==> config.mk <==
export PLATFORM = ihp-sg13g2
export DESIGN_NAME = line_clear_controller
export DESIGN_NICKNAME = d
export VERILOG_FILES = /design/src/rtl/tetris_pkg.sv /design/src/rtl/row_full_detect.sv /design/src/rtl/line_clear_controller.sv
export SDC_FILE = /design/constraint.sdc
export NUM_CORES = 1
export LEC_CHECK = 0
export ABC_AREA = 1
export BUFFER_PORTS_ARGS = -buffer_cell sg13g2_buf_2
export CORE_ASPECT_RATIO = 1.1
export CORE_MARGIN = 35
export CORE_UTILIZATION = 50
export CTS_BUF_LIST = sg13g2_buf_4 sg13g2_buf_8
export CTS_CLUSTER_DIAMETER = 120
export CTS_CLUSTER_SIZE = 7
export DETAILED_ROUTE_END_ITERATION = 8
export PLACE_DENSITY = 0.8
export SLEW_MARGIN = 15
export SYNTH_ARGS = -nofsm -noshare
export SYNTH_HDL_FRONTEND = slang
export SYNTH_HIERARCHICAL = 1
export SYNTH_SLANG_ARGS = --single-unit
export TNS_END_PERCENT = 20
==> constraint.sdc <==
create_clock -name Clk -period 1.6 [get_ports Clk]
set_clock_uncertainty 0.1 [all_clocks]
set_input_delay 0.08 -clock Clk [delete_from_list [all_inputs] [get_ports Clk]]
set_output_delay 0.08 -clock Clk [all_outputs]
set_load 0.05 [all_outputs]
==> src/rtl/tetris_pkg.sv <==
// rtl/tetris_pkg.sv - playfield geometry, row type, clear-controller states and line score table
package tetris_pkg;

  localparam int ROWS   = 20;
  localparam int COLS   = 10;
  localparam int CELL_W = 3;
  localparam int ROW_W  = COLS * CELL_W;

  typedef logic [ROW_W-1:0] row_t;

  typedef enum logic [2:0] {
    IDLE,
    MARK,
    FLASH,
    SCAN,
    FILL,
    SCORE,
    DONE
  } lcc_state_t;

  // Points for k rows cleared in one pass; anything beyond four scores like four.
  function automatic logic [3:0] LINE_SCORE(input logic [4:0] k);
    case (k)
      5'd0:    LINE_SCORE = 4'd0;
      5'd1:    LINE_SCORE = 4'd1;
      5'd2:    LINE_SCORE = 4'd3;
      5'd3:    LINE_SCORE = 4'd5;
      default: LINE_SCORE = 4'd8;
    endcase
  endfunction

endpackage

==> src/rtl/row_full_detect.sv <==
// rtl/row_full_detect.sv - a row is full when every cell is nonzero
module row_full_detect
  import tetris_pkg::*;
(
  input  row_t row,
  output logic full
);

  logic [COLS-1:0] occupied;

  for (genvar j = 0; j < COLS; j++) begin : g_cell
    assign occupied[j] = |row[j*CELL_W +: CELL_W];
  end

  assign full = &occupied;

endmodule

==> src/rtl/line_clear_controller.sv <==
// rtl/line_clear_controller.sv - marks full rows, compacts the grid downward, zero-fills the top, scores
// Optional row flash before compaction is enabled with LINE_FLASH_EN.
module line_clear_controller
  import tetris_pkg::*;
#(
  parameter int SCORE_W      = 10,
  parameter int FLASH_FRAMES = 8
) (
  input  logic               Clk,
  input  logic               Reset_n,
  input  logic               start,
  input  logic               score_clear,
  input  logic               frame_tick,
  output logic               busy,
  output logic               done,
  output logic [4:0]         grid_rd_row,
  input  row_t               grid_rd_data,
  output logic               grid_wr_en,
  output logic [4:0]         grid_wr_row,
  output row_t               grid_wr_data,
  output logic [2:0]         lines_cleared,
  output logic [SCORE_W-1:0] lines_total,
  output logic [SCORE_W-1:0] score,
  output logic [ROWS-1:0]    flash_mask
);

  localparam logic [4:0] LAST_ROW = 5'(ROWS - 1);

  lcc_state_t state, state_next;

  logic [4:0]      cnt;
  logic [4:0]      dst;
  logic [4:0]      k;
  logic [4:0]      k_mark;
  logic [ROWS-1:0] full_mask;
  logic            full;

  logic [SCORE_W:0]   score_sum;
  logic [SCORE_W:0]   total_sum;
  logic [SCORE_W-1:0] score_sat;
  logic [SCORE_W-1:0] total_sat;

  row_full_detect u_full (
    .row  (grid_rd_data),
    .full (full)
  );

  assign k_mark    = k + {4'b0, full};
  assign score_sum = {1'b0, score} + (SCORE_W+1)'(LINE_SCORE(k));
  assign total_sum = {1'b0, lines_total} + (SCORE_W+1)'(k);
  assign score_sat = score_sum[SCORE_W] ? '1 : score_sum[SCORE_W-1:0];
  assign total_sat = total_sum[SCORE_W] ? '1 : total_sum[SCORE_W-1:0];

`ifdef LINE_FLASH_EN
  localparam int FC_W = $clog2(FLASH_FRAMES + 1);
  logic [FC_W-1:0] fcnt;
  logic            flash_last;

  assign flash_last = frame_tick && (fcnt == FC_W'(FLASH_FRAMES - 1));

  always_ff @(posedge Clk or negedge Reset_n) begin
    if (!Reset_n) begin
      fcnt <= '0;
    end else if (state == MARK) begin
      fcnt <= '0;
    end else if (state == FLASH && frame_tick) begin
      fcnt <= fcnt + 1'b1;
    end
  end
`else
  logic unused_flash;
  assign unused_flash = frame_tick ^ (FLASH_FRAMES == 0);
`endif

  always_ff @(posedge Clk or negedge Reset_n) begin
    if (!Reset_n) begin
      state <= IDLE;
    end else begin
      state <= state_next;
    end
  end

  always_comb begin
    state_next = state;
    case (state)
      IDLE:  if (start) state_next = MARK;
      MARK: begin
        if (cnt == '0) begin
          if (k_mark == '0) begin
            state_next = DONE;
          end else begin
`ifdef LINE_FLASH_EN
            state_next = FLASH;
`else
            state_next = SCAN;
`endif
          end
        end
      end
`ifdef LINE_FLASH_EN
      FLASH: if (flash_last) state_next = SCAN;
`endif
      SCAN:  if (cnt == '0) state_next = FILL;
      FILL:  if (dst == '0) state_next = SCORE;
      SCORE: state_next = DONE;
      DONE:  state_next = IDLE;
      default: state_next = IDLE;
    endcase
  end

  always_comb begin
    busy         = (state != IDLE) && (state != DONE);
    done         = (state == DONE);
    grid_rd_row  = cnt;
    grid_wr_en   = 1'b0;
    grid_wr_row  = dst;
    grid_wr_data = '0;
    flash_mask   = '0;
    case (state)
      // Surviving rows slide down to dst; identical src/dst is skipped to avoid a redundant write.
      SCAN: begin
        if (!full_mask[cnt] && dst != cnt) begin
          grid_wr_en   = 1'b1;
          grid_wr_data = grid_rd_data;
        end
      end
      FILL: grid_wr_en = 1'b1;
`ifdef LINE_FLASH_EN
      FLASH: flash_mask = full_mask;
`endif
      default: ;
    endcase
  end

  always_ff @(posedge Clk or negedge Reset_n) begin
    if (!Reset_n) begin
      cnt           <= '0;
      dst           <= '0;
      k             <= '0;
      full_mask     <= '0;
      score         <= '0;
      lines_total   <= '0;
      lines_cleared <= '0;
    end else begin
      case (state)
        IDLE: begin
          if (start) begin
            cnt       <= LAST_ROW;
            k         <= '0;
            full_mask <= '0;
          end
        end
        MARK: begin
          full_mask[cnt] <= full;
          k              <= k_mark;
          if (cnt == '0) begin
            cnt <= LAST_ROW;
            dst <= LAST_ROW;
            if (k_mark == '0) lines_cleared <= '0;
          end else begin
            cnt <= cnt - 5'd1;
          end
        end
        SCAN: begin
          if (!full_mask[cnt]) dst <= dst - 5'd1;
          cnt <= cnt - 5'd1;
        end
        FILL:  if (dst != '0) dst <= dst - 5'd1;
        SCORE: lines_cleared <= (k > 5'd7) ? 3'd7 : k[2:0];
        default: ;
      endcase

      // A clear landing on the SCORE cycle wins and discards that pass's add.
      if (score_clear) begin
        score       <= '0;
        lines_total <= '0;
      end else if (state == SCORE) begin
        score       <= score_sat;
        lines_total <= total_sat;
      end
    end
  end

endmodule

### After elaboration in Yosys (flattened, before gate mapping)

Cells that the tools add are included.

| storage, ports and cells | value |
|---|---|
| flip-flop bits (word level) | 61 |
| word-level logic and storage cells | 102 |
| bits of input ports | 35 |

| operators by class | value |
|---|---|
| equality and inequality tests | 17 |
| $add $sub $neg | 5 |
| muxes and demuxes | 37 |
| $lt $le $gt $ge | 3 |
| reduce and logical (&&, ||, !) cells | 32 |

Operators with widths:

| operator | number |
|---|---|
| two-way mux 10 bit | 6 |
| two-way mux 30 bit | 2 |
| one-hot mux 20 bit (2 select lines) | 1 |
| two-way mux 5 bit | 6 |
| one-hot mux 5 bit (3 select lines) | 2 |
| OR reduction 3 bit | 10 |
| two-way mux 3 bit | 8 |
| bitwise mux 20 bit | 1 |
| logical NOT 5 bit | 4 |
| two-way mux 20 bit | 1 |
| one-hot mux 4 bit (4 select lines) | 1 |
| one-hot mux 3 bit (5 select lines) | 1 |
| != test 2 bit, second input constant | 7 |
| adder 10 x 4 -> 11 bit | 1 |
| adder 10 x 5 -> 11 bit | 1 |
| equality test 5 x 2 -> 1 bit, second input constant | 2 |
| one-hot mux 5 bit (2 select lines) | 1 |
| AND reduction 10 bit | 1 |
| subtractor 5 x 1 -> 5 bit, second input constant | 2 |
| equality test 3 bit, second input constant | 3 |
| nonzero test 3 bit | 3 |
| AND reduction 4 bit | 2 |
| less-than comparator 5 x 6 -> 1 bit, second input constant | 1 |
| one-hot mux 3 bit (2 select lines) | 1 |
| other kinds (19) | 26 |

### Logic depth before layout (Yosys ltp)

Gate-level depths: netlist of the first run.

| depth | value |
|---|---|
| word-level depth | 7 |
| gate-level depth with buffers | 19 |
| gate-level depth less buffers | 19 |

### Hierarchy

Netlist of the first run, hierarchy kept.

Modules (own cells, without submodules):

| module | area an instance (µm²) | cells an instance | instances |
|---|---|---|---|
| line_clear_controller | 7097.3 | 549 | 1 |
| row_full_detect | 246.8 | 28 | 1 |

### Worst setup path after synthesis of the first run

OpenSTA, ideal clock, no wires.

| timing path | value |
|---|---|
| path type | flip-flop to flip-flop |
| from | register lines_total[1] |
| to | register lines_total[6] |
| data required time | 1.382 ns |
| cell stages (with the launch flop) | 15 |
| path slack | -0.183 ns |
| arrival | 1.565 ns |
| library setup time | 0.118 ns |
| buffers on the path | 1 |
| path through | dfrbpq_1 -> xor2_1 -> inv_1 -> o21ai_1 -> a21oi_1 -> a21oi_1 -> nand2_1 -> nand2_1 -> nand2_1 -> nor3_2 -> nand3_1 -> buf_2 -> o21ai_1 -> nand2_1 -> nand2_1 |

| on the way | value |
|---|---|
| cells in the longest elaborated chain, start to end | 4 |

RTL lines:

| item | line | RTL |
|---|---|---|
| start, declared | line_clear_controller.sv:22 | `output logic [SCORE_W-1:0] lines_total,` |
| start signal, assigned | line_clear_controller.sv:179 | `lines_total <= total_sat;` |
| adder 10 x 5 -> 11 bit | line_clear_controller.sv:50 | `assign total_sum = {1'b0, lines_total} + (SCORE_W+1)'(k);` |
| two-way mux 10 bit | line_clear_controller.sv:52 | `assign total_sat = total_sum[SCORE_W] ? '1 : total_sum[SCORE_W-1:0];` |
| two-way mux 10 bit | line_clear_controller.sv:177 | `end else if (state == SCORE) begin` |
| two-way mux 10 bit | line_clear_controller.sv:174 | `if (score_clear) begin` |

No other way between the ends. The select of a mux whose other input is x is not followed.
A chain may end at the register's enable or synchronous reset.

### Final worst setup path of the first run

| timing path | value |
|---|---|
| from | register cnt[0], in the netlist grid_rd_row[0] |
| to | output grid_wr_data[20] |

| on the way | value |
|---|---|
| cells in the longest elaborated chain, start to end | 6 |
| elaborated cells between the ends (all ways) | 7 |
| those cells by class | eq/ne: 1; mux: 4; reduce/logical: 2 |

RTL lines:

| item | line | RTL |
|---|---|---|
| start, declared | line_clear_controller.sv:31 | `logic [4:0] cnt;` |
| start signal, assigned | line_clear_controller.sv:161 | `cnt <= cnt - 5'd1;` |
| start signal, assigned | line_clear_controller.sv:166 | `cnt <= cnt - 5'd1;` |
| binary-select mux 1 bit (select 5 bit) | line_clear_controller.sv:122 | `if (!full_mask[cnt] && dst != cnt) begin` |
| two-way mux 1 bit (not written as such) | line_clear_controller.sv:122 |  |
| logical NOT 1 bit | - |  |
| logical AND 1 bit (*) | line_clear_controller.sv:122 |  |
| two-way mux 30 bit (*) | line_clear_controller.sv:122 |  |
| two-way mux 30 bit (*) | line_clear_controller.sv:119 | `case (state)` |
| end, declared | line_clear_controller.sv:20 | `output row_t grid_wr_data,` |

Every way passes the cells marked *; elsewhere a longest branch is shown, timed or not. The select of a mux whose other input is x is not followed.

==> qor.yml, run 1 <==
net-switching-power_uw: 2540
ys_warn_count: 4
endpoint_kind: "output port"
fin_ws_ns: -0.187
hpwlAfterDp_um: 15700
grt_overflow: 0
worst_hold_slack_ns: 0.185
combPwrFrac_pct: 44.2
track_usage_pct: 7.48
swShare_pct: 37.4
avgRoutedWirePerCell_um: 26.5
violations: "fanout limit, setup timing"
cts_root_buffer: "buf_4"
grt_pass1_vias: 4226
r2r_cells: 16
slew_violations: 0
rsz0062_at_grt: "true"
clkPwrFrac_pct: 18.3
first_pass_iters: 5
synth.largest_area_cell: "dfrbpq_1"
crit_type: "reg -> out"
fmax_ghz: 0.560
synth_comb_area_leader: "simple AND/OR/NAND/NOR gates"
synth_cell_type_count: 28
post-route-min-period_ns: 1.79
outcome: "finished, violations left"
synth_top_area_share_pct: 40.7
synth_compound_area_share_pct: 14.1
row_count: 32
hold_path_class: "in -> reg"
nNetsFinal: 806
setup_viol: 40
gp_congestion: 0.526
coreArea_mm2: 0.0139
clkLatencyLatePin_ns: 0.33
cts_buffers: 17
p_leak_uw: 0.330
finish.utilization_pct: 72.1
synthSimpleGateAreaFrac_pct: 31.6
tightestPinTransition_ns: 0.246
path_clk_slew_ns: 0.03
crit_path_max_fanout: 8
vias: 4523
dpl_cell_area_mm2: 0.00873
p_per_area_mw_per_mm2: 677
h-tree-depth: 4
cts_num_sinks: 61
dieArea_mm2: 0.0366
min_period_over_period_pct: 112
drv_cap: 0
seq_area_frac_synth_pct: 40.7
vias_per_cell: 5.77
syn_to_final_growth_pct: 36.7
critPathArrivalTime_ns: 1.61
stdcell_area_mm2: 0.0100
antenna_found_initial: 0
grt_max_degree: 17
worst_setup_path_start_kind: "flop"
cp_data_required_time_ns: 1.42
drive_above_1_share_pct: 29.8
whs_path_depth: 8
die_x_um: 186
cts_tree: "done"
n_tap_cell: 0
postRouteAntennaNets: 0
drv_fanout: 1
clockBufferDepth: 2
synthMuxAreaShare_pct: 0
vdd_drop_max_mv: 10.6
ys_ff_latch: 61
syn-cell-area_mm2: 0.00734
drc: 0
slew_headroom_pct: 90.2
hold_viol: 0
synth_cells: 577
post-place-ws_ns: -0.176
antenna_cells: 0
drt_iter0_drc: 198
totalWireLength_um: 20700
p_int_uw: 4250
syn_area_per_cell_um2: 12.7
io_pins: 121
total_power_uw: 6800
floorplan.initialDensity_pct: 52.7
io_buffer_count: 99
grt_pass1_wl_um: 30600
synthXorXnorAreaFrac_pct: 3.16
power_frac_seq_pct: 37.4
synthTopCellsByArea: "dfrbpq_1 41%, o21ai_1 8.8%, nand2_1 8.5%"
die_h_um: 197
==> cells by family (layout without fill, tap and decap cells) <==
kind of cell    after synthesis  count (layout)
simple gates                278             278
compound gates              109             109
flops                        61              61
xor+xnor                     16              16
buf+inv                     112             300
other cells                   1              20
==> repair_timing <==
item,CTS,global route
setup buffers,6,4
hold buffers,3,0
endpoints found under the setup margin,50,61
endpoints found under the hold margin,12,0
gates resized for setup,110,13
pin swaps,7,10
==> final timing paths <==
check                                 start          endpoint  slack, ns
max                          grid_rd_row[0]  grid_wr_data[20]      -0.19
min                        grid_rd_data[18]              k[0]       0.18
max reg2reg                            k[4]          score[7]      -0.17
min reg2reg                    full_mask[0]      full_mask[0]       0.19
max in group asynchronous           Reset_n          state[0]       0.66
min in group asynchronous           Reset_n     full_mask[11]       0.24
==> sequential cells by signal (all words and copies together), names as in the netlist <==
register and count:
k 5, full_mask 20, grid_rd_row 5, score 10
lines_cleared 3, lines_total 10, grid_wr_row 5, state 3
==> critical path, stage by stage, from the launching register on <==
cell and delay [ns]:
dfrbpq_2 0.21, nand2_1 0.09, inv_2 0.07, a22oi_1 0.08, a21oi_1 0.09, nor3_2 0.14, nand4_1 0.15, buf_4 0.15
buf_16 0.10, nor2b_2 0.08, buf_8 0.11
==> cells in the mapped netlist <==
master	n
nor2b_1	33
a22oi_1	16
inv_1	70
nor4_1	1
nor3_2	3
nand4_1	4
buf_1	33
nand2b_1	14
buf_2	1
nand2_1	86
nor3_1	10
a221oi_1	1
nor2b_2	1
buf_4	3
xor2_1	7
xnor2_1	9
buf_8	3
dfrbpq_1	61
nor2_2	5
tielo	1
a21o_1	3
inv_2	2
a21oi_1	17
a21oi_2	1
nand2_2	29
nor2_1	79
o21ai_1	71
nand3_1	13
==> cells in the final DEF (no fill, tap or decap), drive strengths merged <==
cell type    instances
dfrbpq              61
nand3               13
a21oi               18
nor3                13
nor2                84
a21o                 3
nor4                 1
inv                 87
nand2b              14
a22oi               16
nor2b               34
buf                210
a221oi               1
tielo               20
o21ai               71
nand4                4
xor2                 7
xnor2                9
dlygate4sd3          3
nand2              115
==> layout make-up <==
type	instances	area, µm²
Fill cell	635	3890
Clock inverter	15	81.6
Clock buffer	17	392
Timing Repair Buffer	196	2240
Multi-Input combinational cell	403	3770
Tie cell	20	145
Sequential cell	61	3010
Inverter	72	406
==> power by group through the flow <==
stage | sequential [µW] | combinational [µW] | clock [µW]
after floorplan | 2690 | 1540 | 0
after global placement | 2530 | 2400 | 0
after detailed placement | 2540 | 2460 | 0
after CTS | 2530 | 2870 | 1270
after global routing | 2560 | 3220 | 1350
final | 2540 | 3000 | 1250
==> routing by layer <==
metal	global-route usage, %	up-vias	wire length (µm)	share of wire [%]
Metal5	0	-	10	0.048
Metal4	0.759	2	1580	7.6
Metal3	9.59	238	7160	35
Metal2	20.8	2036	12000	58
Metal1	-	2247	-	-
==> metrics by stage <==
| stage | instances | TNS (ns) |
|---|---|---|
| after global routing | 784 | -11.59 |
| after detailed placement | 739 | -1.20 |
| after floorplan | 596 | -4.82 |
| after CTS | 780 | -4.14 |
| after global placement | 739 | -0.337 |
| final | 784 | -5.77 |
Note: power is estimated with default switching activity, not from simulation.
==> inputs of run 2 (changes only) <==
CORE_MARGIN = unset   (was 35)
==> run 2 against run 1 <==
Net effect:
- the run still ends with fanout limit, setup timing unresolved
- die area shrank 33%
- fmax is 2.8% higher
- design area rose by 0.25%
- global-route usage grew 2.6 points
- register-to-register slack better by 0.06 ns
- flip-flop and latch count did not move
- clock power about the same
- setup slack improved by 0.049 ns
- sequential power hardly changed
- critical path type unchanged
- highest routed layer unchanged
==> qor.yml, run 2 (synthesis results as in run 1) <==
outcome: "finished, violations left"
violations: "fanout limit, setup timing"
drc: 0  # unchanged
total_power_uw: 6800  # +0.14%
drt_iter0_drc: 298  # +51%
regMostFlops: "full_mask"
worst_hold_slack_ns: 0.153  # -0.0319 ns
coreArea_mm2: 0.0144  # +3.1%
cts_tree: "done"
grt_overflow: 0  # unchanged
hold_path_class: "in -> reg"
fill_cells: 655  # +3.1%
vias: 4453  # -1.5%
drive_above_1_share_pct: 31.2  # +1.3 points
hold_viol: 0  # unchanged
power_frac_seq_pct: 37.5  # about the same
avgRoutedWirePerCell_um: 23.5  # -11%
r2r_cells: 13  # -3
cts_root_buffer: "buf_4"
rsz0062_at_grt: "true"
grt_max_degree: 17  # unchanged
slew_headroom_pct: 89.2  # -0.95 points
h-tree-depth: 4  # unchanged
p_int_uw: 4280  # +0.53%
endpoint_kind: "output port"
first_pass_iters: 4  # -1
syn_to_final_growth_pct: 37.1
r2r_end: "score[8]"
cts_buffers: 17  # unchanged
io_pins: 121  # unchanged
largest_register_ffs: 20  # unchanged
fmax_ghz: 0.575  # +2.8%
finalNonFillerCells: 779  # -0.64%
place_inst: 733  # -0.81%
path_cells: "inv_2 > nor2_2 > a22oi_1 > nand2_1 > a22oi_1 > nand4_1 > buf_8 > buf_16 > nor2b_2 > buf_8"
cpPeakStageDelay_ns: 0.22  # about the same
layout_commonest_cell: "inv_1"
drv_fanout: 1  # unchanged
dieArea_mm2: 0.0244  # -33%
gp_congestion: 0.552  # +4.9%
row_count: 33  # +3.1%
grt_pass1_wl_um: 27800  # -8.9%
fin_ws_ns: -0.138  # +0.0489 ns
worstReg2RegStart: "k[3]"
clkLatencyLatePin_ns: 0.33  # about the same
post-place-ws_ns: -0.178  # -0.00219 ns
net-switching-power_uw: 2530  # -0.52%
worst_setup_path_start_kind: "flop"
track_usage_pct: 10.1  # +2.6 points
postRouteAntennaNets: 0  # unchanged
io_buffer_count: 99  # unchanged
swShare_pct: 37.1  # -0.25 points
antenna_cells: 0  # unchanged
vdd_drop_max_mv: 9.19  # -13%
n_tap_cell: 0  # unchanged
nNetsFinal: 802  # -0.50%
min_period_over_period_pct: 109  # -3.1 points
antenna_found_initial: 0  # unchanged
whs_path_depth: 3  # -5
cp_slowest_cell: "dfrbpq_2"
die_h_um: 162  # -18%
path_clk_slew_ns: 0.03  # about the same
post-route-min-period_ns: 1.74  # -0.0489 ns
slew_violations: 0  # unchanged
crit_path_max_fanout: 8  # unchanged
holdCritStartpoint: "score_clear"
clockBufferDepth: 2  # unchanged
reg.largest.list: "full_mask x20, lines_total x10, score x10"
grt_pass1_vias: 4214  # -0.28%
cts_num_sinks: 61  # unchanged
combPwrFrac_pct: 44.2  # about the same
tightestPinTransition_ns: 0.270  # +0.0239 ns
hpwlAfterDp_um: 13500  # -14%
setup_viol: 43  # +7.5%
die_x_um: 151  # -19%
whs_endpoint: "lines_total[9]"
final_cell_mix: "77 x inv_1, 75 x nand2_1, 75 x buf_2"
cp_data_required_time_ns: 1.42  # about the same
p_per_area_mw_per_mm2: 676  # -0.11%
setup.worst_path.start: "grid_rd_row[0]"
finish.utilization_pct: 70.1  # -2.0 points
totalWireLength_um: 18300  # -12%
crit_type: "reg -> out"
rrSetupSlack_ns: -0.11  # +0.06 ns
drv_cap: 0  # unchanged
p_leak_uw: 0.359  # +8.8%
floorplan.initialDensity_pct: 51.1  # -1.6 points
critPathArrivalTime_ns: 1.56  # -0.05 ns
clkPwrFrac_pct: 18.3  # about the same
vias_per_cell: 5.72  # -0.92%
-- run 2: metal layers --
metal	wire (µm)	vias to the layer above	share of wire [%]	global-route usage, %
Metal5	4	-	0.022	0
Metal4	1470	2	8.0	1.21
Metal1	-	2244	-	-
Metal3	6600	223	36	13.2
Metal2	10300	1984	56	27.4
-- run 2: worst max path at each step --
stage / endpoint / slack, ns
final: grid_wr_data[2] / -0.14
after global routing: grid_wr_data[2] / -0.25
after detailed placement: lines_cleared[1] / -0.18
after floorplan: grid_wr_data[0] / -0.12
after global placement: lines_cleared[1] / -0.12
after CTS: grid_wr_data[1] / -0.13
-- run 2: power by group through the flow --
stage / sequential, µW / combinational [µW] / clock [µW]
after CTS: 2540 / 2840 / 1250
after detailed placement: 2550 / 2410 / 0
after global placement: 2540 / 2330 / 0
after global routing: 2570 / 3220 / 1330
after floorplan: 2690 / 1540 / 0
final: 2550 / 3010 / 1240
-- run 2: layout make-up --
class | instances | area [µm²] | share of cell area (%)
clock inverters | 14 | 76.2 | 0.757
clock buffers | 17 | 392 | 3.89
multi-input cells | 403 | 3800 | 37.7
inverters | 72 | 412 | 4.09
flip-flops and latches | 61 | 3000 | 29.8
repair buffers | 192 | 2240 | 22.2
tie cells | 20 | 145 | 1.44
-- run 2: critical path, delay by kind of cell (launching register included) --
| kind | cells | cell delay, ns |
|---|---|---|
| compound gates | 2 | 0.23 |
| buf+inv | 4 | 0.38 |
| flops | 1 | 0.22 |
| simple gates | 4 | 0.39 |
-- run 2: what timing repair did --
item / CTS / global route
setup endpoints to repair: 52 / 58
hold endpoints to repair: 15 / 0
setup buffers: 6 / 6
pin swaps: 9 / 15
gates resized for setup: 114 / 21
hold buffers: 3 / 0
-- run 2: metrics by stage --
step / cell area, µm² / TNS (ns)
2_1_floorplan: 7530 / -4.82
3_3_place_gp: 8670 / -0.406
3_5_place_dp: 8670 / -1.22
4_1_cts: 9920 / -4.05
5_1_grt: 10100 / -9.89
6_report: 10100 / -4.50
==> inputs of run 3 (changes only) <==
BUFFER_PORTS_ARGS = -buffer_cell sg13g2_buf_1   (was -buffer_cell sg13g2_buf_2)
CORE_UTILIZATION = 35   (was 50)
PLACE_DENSITY = 0.59   (was 0.8)
==> run 3 against run 2 <==
Net effect:
- the run still ends with fanout limit, setup timing unresolved
- sequential share of layout area shrank 0.064 points
- die area increased by 33%
- routed wire length shrank 5.7%
- clock power increased by 4%
- highest routed layer is now Metal4
==> qor.yml, run 3 (synthesis results as in run 1) <==
violations: "fanout limit, setup timing"
hold_viol: 0  # unchanged
largest_register_ffs: 20  # unchanged
final_cell_mix: "159 x buf_1, 79 x inv_1, 74 x nand2_1"
fill_cells: 1220  # +86%
setup_viol: 40  # -7.0%
floorplan.initialDensity_pct: 36.2  # -15 points
fmax_ghz: 0.589  # +2.4%
grt_max_degree: 17  # unchanged
multiInputGateArea_mm2: 0.00380  # unchanged
worst_hold_slack_ns: 0.0204  # -0.132 ns
die_h_um: 187  # +15%
crit_path_max_fanout: 3  # -5
tightestPinTransition_ns: 0.284  # +0.0140 ns
p_per_area_mw_per_mm2: 669  # -0.96%
n_tap_cell: 0  # unchanged
rsz0062_at_grt: "true"
syn_to_final_growth_pct: 37.4
drv_cap: 0  # unchanged
dieArea_mm2: 0.0324  # +33%
path_cells: "nor2_2 > nand2_2 > inv_2 > nand3_1 > xor2_1 > o21ai_1 > nand2_2 > nand2_2 > nand3_1 > buf_2 > inv_2 > nand3_1 > nand2_1 > nand2_2 > nand2_2 > nand2_2"
h-tree-depth: 4  # unchanged
wl_metal2_um: 9990  # -2.7%
post-route-min-period_ns: 1.70  # -0.0412 ns
crit_type: "reg -> reg"
min_period_over_period_pct: 106  # -2.6 points
cts_tree: "done"
drv_fanout: 1  # unchanged
fin_ws_ns: -0.0964  # +0.0412 ns
finalNonFillerCells: 801  # +2.8%
die_x_um: 173  # +15%
seqCellArea_mm2: 0.00300  # unchanged
layout_commonest_cell: "buf_1"
wl_metal3_um: 6820  # +3.3%
slew_violations: 0  # unchanged
highest_layer: "Metal4"
antenna_cells: 0  # unchanged
coreArea_mm2: 0.0203  # +41%
drt_iter0_drc: 192  # -36%
vdd_drop_max_mv: 11.5  # +25%
worst_setup_path_start_kind: "flop"
postRouteAntennaNets: 0  # unchanged
slew_headroom_pct: 88.7  # -0.56 points
cp_common_cell: "nand2_2"
cp.depth: 16  # +6
r2r_cells: 16  # +3
grt_overflow: 0  # unchanged
cp_data_required_time_ns: 1.61  # +0.19 ns
totalWireLength_um: 17300  # -5.7%
path_clk_slew_ns: 0.03  # about the same
finalSetupTns_ns: -2.54  # +1.96 ns
gp_congestion: 0.537  # -2.7%
io_pins: 121  # unchanged
path_buf_inv: 3  # -1
io_buffer_count: 99  # unchanged
cpPeakStageDelay_ns: 0.18  # -0.04 ns
hpwlAfterDp_um: 13800  # +2.6%
critPathArrivalTime_ns: 1.71  # +0.15 ns
finish.utilization_pct: 49.7  # -20 points
grt_pass1_wl_um: 27300  # -2.0%
row_count: 39  # +18%
endpoint_kind: "flop"
clockBufferDepth: 2  # unchanged
hold_path_class: "in -> async"
cts_buffers: 17  # unchanged
first_pass_iters: 4  # unchanged
vias: 4294  # -3.6%
r2r_end: "score[7]"
track_usage_pct: 7.34  # -2.7 points
p_leak_uw: 0.705  # +96%
vias_per_cell: 5.36  # -6.2%
drive_above_1_share_pct: 22.3  # -8.8 points
antenna_found_initial: 0  # unchanged
outcome: "finished, violations left"
cts_num_sinks: 61  # unchanged
grt_pass1_vias: 4313  # +2.3%
wl_metal4_um: 487  # -67%
crit_family: "simple AND/OR/NAND/NOR gates"
avgRoutedWirePerCell_um: 21.6  # -8.3%
reg.largest.list: "full_mask x20, lines_total x10, score x10"
cts_root_buffer: "buf_8"
drc: 0  # unchanged
clkLatencyLatePin_ns: 0.23  # -0.10 ns
cp_slowest_cell: "dfrbpq_2"
worstReg2RegStart: "k[4]"
place_inst: 753  # +2.7%
rrSetupSlack_ns: -0.1  # about the same
nNetsFinal: 824  # +2.7%
regMostFlops: "full_mask"
[run 3: routing by layer]
| metal | vias to the layer above | track usage [%] |
|---|---|---|
| Metal5 | - | 0 |
| Metal4 | 0 | 0 |
| Metal3 | 110 | 10.6 |
| Metal2 | 1898 | 20.1 |
| Metal1 | 2286 | - |
[run 3: cell type report]
| cell class | instances | share of cell area [%] |
|---|---|---|
| inverter | 72 | 4.01 |
| multi-input combinational | 403 | 37.7 |
| sequential | 61 | 29.8 |
| clock buffer | 17 | 3.97 |
| tie | 20 | 1.44 |
| timing repair buffer | 214 | 22.4 |
| clock inverter | 14 | 0.755 |
[run 3: how the worst max path moves through the flow]
stage,from,endpoint,slack (ns)
finish,k[4],score[7],-0.1
global route,k[4],score[7],-0.20
CTS,grid_rd_row[0],grid_wr_data[14],-0.05
detailed placement,grid_rd_data[27],lines_cleared[1],-0.20
global placement,grid_rd_data[21],lines_cleared[0],-0.12
floorplan,grid_rd_row[1],grid_wr_data[0],-0.12
[run 3: timing repair]
| action | 4_1_cts | 5_1_grt |
|---|---|---|
| hold endpoints to repair | 2 | 0 |
| hold buffers | 1 | 0 |
| resized for setup | 44 | 24 |
| setup buffers | 10 | 6 |
| setup endpoints to repair | 51 | 61 |
| pin swaps | 7 | 12 |
[run 3: through the flow]
| stage | cell area, µm² | total power [µW] | worst slack [ns] |
|---|---|---|---|
| floorplan | 7530 | 4230 | -0.118 |
| global placement | 9170 | 5170 | -0.124 |
| detailed placement | 9170 | 5200 | -0.199 |
| CTS | 9910 | 6660 | -0.0471 |
| global route | 10100 | 7140 | -0.200 |
| finish | 10100 | 6750 | -0.0964 |
[run 3: where the power goes]
part	switching [µW]	internal, µW	total (µW)
clock	491	798	1290
combinational	1830	1090	2920
sequential	159	2380	2540
total	2480	4270	6750
